**config.mk**
```make
export PLATFORM = asap7
export DESIGN_NAME = branch_pred_ctrl
export DESIGN_NICKNAME = d
export VERILOG_FILES = /design/src/rtl/branch_pred_pkg.sv /design/src/rtl/bht_counter_table.sv /design/src/rtl/branch_pred_ctrl.sv
export SDC_FILE = /design/constraint.sdc
export NUM_CORES = 1
export LEC_CHECK = 0
export BUFFER_PORTS_ARGS = -buffer_cell BUFx3_ASAP7_75t_R
export CELL_PAD_IN_SITES_DETAIL_PLACEMENT = 0
export CELL_PAD_IN_SITES_GLOBAL_PLACEMENT = 2
export CORE_UTILIZATION = 31
export CORNER = BC
export CTS_BUF_LIST = BUFx8_ASAP7_75t_R
export CTS_CLUSTER_DIAMETER = 30
export DETAILED_ROUTE_END_ITERATION = 10
export PLACE_DENSITY_LB_ADDON = 0.1
export SYNTH_ARGS = -nofsm -noshare
export SYNTH_HDL_FRONTEND = slang
export SYNTH_SLANG_ARGS = --single-unit
export TNS_END_PERCENT = 30
```
**constraint.sdc**
```tcl
# times in ps, capacitances in fF
create_clock -name i_clock -period 410 [get_ports i_clock]
set_clock_uncertainty 5 [all_clocks]
set_input_delay 20.5 -clock i_clock [delete_from_list [all_inputs] [get_ports i_clock]]
set_output_delay 20.5 -clock i_clock [all_outputs]
set_load 2 [all_outputs]
```
**src/rtl/branch_pred_pkg.sv**
```systemverilog
// rtl/branch_pred_pkg.sv - shared types, constants and counter helper for the branch predictor
package branch_pred_pkg;

  typedef enum logic {
    ST_RUN   = 1'b0,
    ST_FLUSH = 1'b1
  } bp_state_e;

  typedef logic [1:0] ctr_t;

  localparam ctr_t CTR_RESET = 2'b01;

  localparam logic [6:0] OPC_BRANCH = 7'b1100011;
  localparam logic [2:0] F3_BEQ     = 3'b000;
  localparam logic [2:0] F3_BNE     = 3'b001;
  localparam logic [6:0] OPC_JAL    = 7'b1101111;
  localparam logic [6:0] OPC_JALR   = 7'b1100111;

  function automatic ctr_t ctr_sat_next(input ctr_t c, input logic taken);
    if (taken) begin
      return (c == 2'b11) ? c : c + 2'd1;
    end else begin
      return (c == 2'b00) ? c : c - 2'd1;
    end
  endfunction

endpackage

```
**src/rtl/bht_counter_table.sv**
```systemverilog
// rtl/bht_counter_table.sv - table of 2-bit saturating counters, one read port and one update port
module bht_counter_table
  import branch_pred_pkg::*;
#(
  parameter int XLEN    = 32,
  parameter int ENTRIES = 16
) (
  input  logic            i_clock,
  input  logic            i_reset,
  input  logic [XLEN-1:0] i_rd_pc,
  output ctr_t            o_rd_ctr,
  input  logic            i_upd_en,
  input  logic [XLEN-1:0] i_upd_pc,
  input  logic            i_upd_taken
);

  localparam int IDX_W = $clog2(ENTRIES);

  ctr_t             r_ctr [ENTRIES];
  logic [IDX_W-1:0] w_rd_idx;
  logic [IDX_W-1:0] w_upd_idx;
  logic             w_unused_pc_bits;

  assign w_rd_idx  = i_rd_pc[IDX_W+1:2];
  assign w_upd_idx = i_upd_pc[IDX_W+1:2];
  assign w_unused_pc_bits = ^{i_rd_pc[XLEN-1:IDX_W+2], i_rd_pc[1:0],
                              i_upd_pc[XLEN-1:IDX_W+2], i_upd_pc[1:0]};

  // Read is purely combinational, so a same-cycle update is not visible until the next cycle.
  assign o_rd_ctr = r_ctr[w_rd_idx];

  // Counter storage: reset to weakly not-taken, otherwise saturating step on update.
  always_ff @(posedge i_clock) begin
    if (i_reset) begin
      for (int i = 0; i < ENTRIES; i++) begin
        r_ctr[i] <= CTR_RESET;
      end
    end else if (i_upd_en) begin
      r_ctr[w_upd_idx] <= ctr_sat_next(r_ctr[w_upd_idx], i_upd_taken);
    end
  end

endmodule

```
**src/rtl/branch_pred_ctrl.sv**
```systemverilog
// rtl/branch_pred_ctrl.sv - branch predictor control: run/flush FSM, redirect, optional BHT (BRANCH_PRED_BHT_EN)
module branch_pred_ctrl
  import branch_pred_pkg::*;
#(
  parameter int XLEN         = 32,
  parameter int BHT_ENTRIES  = 16,
  parameter int FLUSH_CYCLES = 2
) (
  input  logic            i_clock,
  input  logic            i_reset,
  input  logic            i_fetch_valid,
  input  logic [XLEN-1:0] i_fetch_pc,
  output logic            o_pred_taken,
  input  logic            i_ex_valid,
  input  logic            i_ex_is_branch,
  input  logic            i_ex_is_jump,
  input  logic            i_ex_taken,
  input  logic            i_ex_pred_taken,
  input  logic [XLEN-1:0] i_ex_pc,
  input  logic [XLEN-1:0] i_ex_target,
  output logic            o_redirect_valid,
  output logic [XLEN-1:0] o_redirect_pc,
  output logic            o_flush
);

  bp_state_e       r_state;
  bp_state_e       w_next_state;
  logic [2:0]      r_flush_cnt;
  logic [2:0]      w_flush_cnt_next;
  logic            w_mispredict;
  logic [XLEN-1:0] w_redirect_target;
  logic            r_redirect_valid;
  logic [XLEN-1:0] r_redirect_pc;

  // ex_* inputs only matter while running; anything arriving during a flush is a squashed slot.
  assign w_mispredict = i_ex_valid && (r_state == ST_RUN) &&
                        ((i_ex_is_branch && (i_ex_taken != i_ex_pred_taken)) || i_ex_is_jump);

  assign w_redirect_target = (i_ex_is_jump || i_ex_taken) ? i_ex_target : i_ex_pc + XLEN'(4);

`ifdef BRANCH_PRED_BHT_EN
  ctr_t w_fetch_ctr;
  logic w_bht_upd;

  assign w_bht_upd = i_ex_valid && i_ex_is_branch && (r_state == ST_RUN);

  bht_counter_table #(
    .XLEN    (XLEN),
    .ENTRIES (BHT_ENTRIES)
  ) u_bht (
    .i_clock     (i_clock),
    .i_reset     (i_reset),
    .i_rd_pc     (i_fetch_pc),
    .o_rd_ctr    (w_fetch_ctr),
    .i_upd_en    (w_bht_upd),
    .i_upd_pc    (i_ex_pc),
    .i_upd_taken (i_ex_taken)
  );

  assign o_pred_taken = i_fetch_valid & w_fetch_ctr[1];
`else
  logic w_unused_fetch;

  // Static not-taken: upstream then carries pred=0, so every taken branch mispredicts.
  assign w_unused_fetch = ^{i_fetch_valid, i_fetch_pc};
  assign o_pred_taken   = 1'b0;
`endif

  // State and flush-counter register.
  always_ff @(posedge i_clock) begin
    if (i_reset) begin
      r_state     <= ST_RUN;
      r_flush_cnt <= 3'd0;
    end else begin
      r_state     <= w_next_state;
      r_flush_cnt <= w_flush_cnt_next;
    end
  end

  // Next state: a mispredict opens a flush of FLUSH_CYCLES cycles, counted down to 0.
  always_comb begin
    w_next_state     = r_state;
    w_flush_cnt_next = r_flush_cnt;
    case (r_state)
      ST_RUN: begin
        if (w_mispredict) begin
          w_next_state     = ST_FLUSH;
          w_flush_cnt_next = 3'(FLUSH_CYCLES - 1);
        end
      end
      ST_FLUSH: begin
        if (r_flush_cnt == 3'd0) begin
          w_next_state = ST_RUN;
        end else begin
          w_flush_cnt_next = r_flush_cnt - 3'd1;
        end
      end
      default: begin
        w_next_state     = ST_RUN;
        w_flush_cnt_next = 3'd0;
      end
    endcase
  end

  // Redirect pulse on the first flush cycle; the target is held until the next redirect.
  always_ff @(posedge i_clock) begin
    if (i_reset) begin
      r_redirect_valid <= 1'b0;
      r_redirect_pc    <= '0;
    end else begin
      r_redirect_valid <= w_mispredict;
      if (w_mispredict) begin
        r_redirect_pc <= w_redirect_target;
      end
    end
  end

  assign o_redirect_valid = r_redirect_valid;
  assign o_redirect_pc    = r_redirect_pc;
  assign o_flush          = (r_state == ST_FLUSH);

endmodule

```
# After elaboration in Yosys (flattened, before gate mapping)

Index checks and enable logic that the tools add are counted.
Widths: inputs -> output; s select.

Bits in registers: 37
Bits of input ports: 104
Word-level logic and storage cells: 24

Add/subtract/negate cells: 2
Eq/ne operators: 3
Muxes and demuxes: 7
Bitwise logic cells: 1
Reduce and logical (&&, ||, !) cells: 7

Operators with widths:

| operator              | count |
|---|---|
| $add 32x3->32 const B | 1 |
| $mux 32               | 1 |
| $mux 3                | 2 |
| $pmux 3 s2            | 1 |
| $ne 2x2->1 const B    | 2 |
| $logic_and 1x1->1     | 3 |
| $logic_not 3->1       | 1 |
| $sub 3x1->3 const B   | 1 |
| $logic_or 1x1->1      | 2 |
| $mux 1                | 2 |
| $pmux 1 s2            | 1 |
| $reduce_and 2->1      | 1 |
| $ne 1x1->1            | 1 |
| $not 1->1             | 1 |

# Longest topological paths before layout

Depth after elaboration: 6
Depth in mapped cells: 6
Mapped depth without buffers: 5

# Worst setup path before layout

No wires, ideal clock.

Kind: register to register
Start point: register r_state, in the netlist o_flush
End point: register r_redirect_pc[28], in the netlist o_redirect_pc[28]
Setup time: 15.1 ps
Arrival time: 166.7 ps
Required time: 389.9 ps
Setup slack: 223.2 ps
Cell stages (with the launch flop): 7
Buffers on the path: 1
Clock period less this slack: 186.8 ps
Cells stage by stage: DFFHQNx1 > AND3x1 > AO21x1 > BUFx2 > AND3x1 > AO21x1 > AO22x2

Longest elaborated chain between the ends: 3

Ends and longest elaborated chain:

| what                            | RTL line                | source |
|---|---|---|
| from (decl)                     | branch_pred_ctrl.sv:26  | `bp_state_e r_state;` |
| from (signal assigned)          | branch_pred_ctrl.sv:75  | `r_state <= w_next_state;` |
| $not 1->1                       | -                       |  |
| $logic_and 1x1->1 (2 in series) | branch_pred_ctrl.sv:36  | `assign w_mispredict = i_ex_valid && (r_state == ST_RUN) &&` |
| to (signal assigned)            | branch_pred_ctrl.sv:113 | `r_redirect_pc <= w_redirect_target;` |
| to (decl)                       | branch_pred_ctrl.sv:33  | `logic [XLEN-1:0] r_redirect_pc;` |

Every way passes these cells.
A chain may end at the register's enable or synchronous reset.

# Final worst setup path

Start point: register r_state, in the netlist o_flush
End point: register r_redirect_pc[30], in the netlist o_redirect_pc[30]

Same word-level chain as after synthesis.

==> impl_metrics.ini <==
[routing]
drtPass1Iterations = 3
vias = 3101
wl_m3_microns = 442
wirelength_microns = 975
drt_iter0_drc = 57
via_per_inst = 6.460
post_drt_wl_per_cell_microns = 2.031
wl_m2_microns = 389
postRouteAntennaNets = 0
drcViolationCount = 0
wl_m4_microns = 86

[clock_tree]
clk_pin_slew_ps = 13
cts-root-buf = BUFx8
postCtsResizedCells = 0
clk_latency_ps = 36
cts_tree = done
ctsHoldBuffers = 4
clock-sinks = 37
ctsLongestPathBuffers = 2
cts_setup_buffers = 0
cts_buffers = 5
htreeDepth = 2

[power]
power_density_mw_per_mm2 = 8059
ir_drop_mv = 3.056
power_mw = 0.3957
p_leak_nw = 31.34

[timing]
finalSetupTns_ps = 0
hold_violations = 0
post-route-period-util = 0.5685
period_needed_ps = 233.1
clock.fmax_mhz = 4290
slew_viol_final = 0
slew-limit-headroom = 0.6091
setup_viol = 0
worstMarginPinSlew_ps = 125.1
rsz0062_at_grt = no

[setup_path]
arrival_ps = 258
cp-start-kind = register
critPathKind = reg -> reg
reg2reg_from = o_flush$_SDFF_PP0_
crit_fanout = 18
crit_start = o_flush$_SDFF_PP0_
critPathRequiredTime_ps = 435
crit_path_end_kind = register

[synth]
synth_top_cell_area_share = 0.2875
synth.yosys.warnings = 1
synth.net_count = 404
ys.flop_type = DFFHQNx1
yosysSeqAreaShare = 0.2875
syn_inst = 300
synth.area.top_cells = DFFHQNx1 29%, OA211x2 8.1%, OR3x1 5.4%
async_flop_share = 0
syn-mean-instance-area_sq_um = 0.1251
synth_commonest_cells = 45 x INVx1, 37 x DFFHQNx1, 26 x OA211x2
netlist_area_sq_um = 37.53
yosysTopAreaCell = DFFHQNx1
synth_cell_types = 31
ys_seq_elements = 37
synth.most_common_cell = INVx1

[global_route]
grt_usage = 0.07078
grt_pass1_vias = 3178
grt_pass1_wl_microns = 1493
grt_overflow = 0
grt_max_degree = 25

[place]
numPortBuffers = 104
place_congestion = 0.5073
dp_hpwl_microns = 752.7

[floorplanning]
dieArea_sq_um = 169.1
core_sq_um = 118.4
die_h_microns = 13.00
ioPinCount = 139
dieWidth_microns = 13.00
start_util = 0.3170
rows = 40

[flow_run]
drv_cap = 0

[final_layout]
syn_to_final_growth_pct = 30.85
multiInputGateArea_sq_um = 23.11
diodes = 0
drive_above_1_share = 0.5050
final_nets = 503
nFillCells = 653
regArea_sq_um = 10.79

[status]
status = completed

[worst_hold_path]
holdCritPathClass = in -> reg
min_from = i_ex_target[16]
-- per-stage QoR --
| stage | instances | utilization | worst slack (ps) | cell area, sq um | hold WS (ps) |
|---|---|---|---|---|---|
| floorplan | 300 | - | 223.2 | 37.53 | 25.57 |
| global placement | 467 | 0.4014 | 171.3 | 47.52 | 33.95 |
| detailed placement | 468 | 0.4036 | 169.3 | 47.78 | 33.78 |
| CTS | 480 | 0.4148 | 175.7 | 49.11 | 0.9487 |
| global route | 480 | 0.4148 | 166.5 | 49.11 | 0.6092 |
| finish | 480 | 0.4148 | 176.9 | 49.11 | 0.9941 |
-- kinds of logic after synthesis --
group,after synthesis,share of synthesized area
flops,37,0.2875
buf+inv,64,0.09557
other cells,1,0.001166
xor+xnor,23,0.1006
compound gates,76,0.2405
simple gates,99,0.2747
-- state kept, by name, indices dropped and copies added, names as in the netlist --
name / cells
o_redirect_pc: 32
r_flush_cnt: 3
o_flush: 1
o_redirect_valid: 1
-- worst paths after layout --
check	to	slack, ps	cells after the start
max reg2reg	o_redirect_pc[30]$_SDFFE_PP0P_	177	6
min reg2reg	o_redirect_pc[3]$_SDFFE_PP0P_	36	1
max	o_redirect_pc[30]$_SDFFE_PP0P_	177	6
min	o_redirect_pc[16]$_SDFFE_PP0P_	1	4
-- layout make-up --
type | count | share of cell area
multi-input combinational | 198 | 0.4706
sequential | 37 | 0.2197
timing repair buffer | 111 | 0.2001
tap | 80 | 0.04751
inverter | 45 | 0.04008
clock buffer | 5 | 0.01781
clock inverter | 3 | 0.003266
tie | 1 | 0.0008907
-- layout by cell type (no fill, tap or decap), drive strengths merged --
cell type and instances:
BUF 116, INV 48, DFFHQN 37, OA211 26, OR3 23, AND3 21, OA21 18, XOR2 17
AND4 16, NAND2 12, AO21 9, AOI211 9, AND2 8, AND5 8, AOI21 6, XNOR2 6
NOR2 6, AO22 6, OR2 3, OR4 1, AO32 1, OAI22 1, NOR3 1, TIELO 1
-- power by group --
part           switching, mW  internal, mW
Sequential           0.00546         0.154
Clock                 0.0517        0.0574
Combinational         0.0567        0.0705
-- routing by layer --
metal / up-vias / GRT usage
M7: - / 0
M6: 0 / 0
M5: 2 / 0.02793
M4: 59 / 0.03278
M3: 153 / 0.1374
M2: 1642 / 0.1493
M1: 1245 / -
-- critical path, stage by stage (launching register included) --
cell,delay (ps)
DFFHQNx1,52
AND3x1,27
AO21x1,50
BUFx3,36
AND3x1,21
AO21x1,12
AO22x2,15
Note: power is estimated with default switching activity, not from simulation.
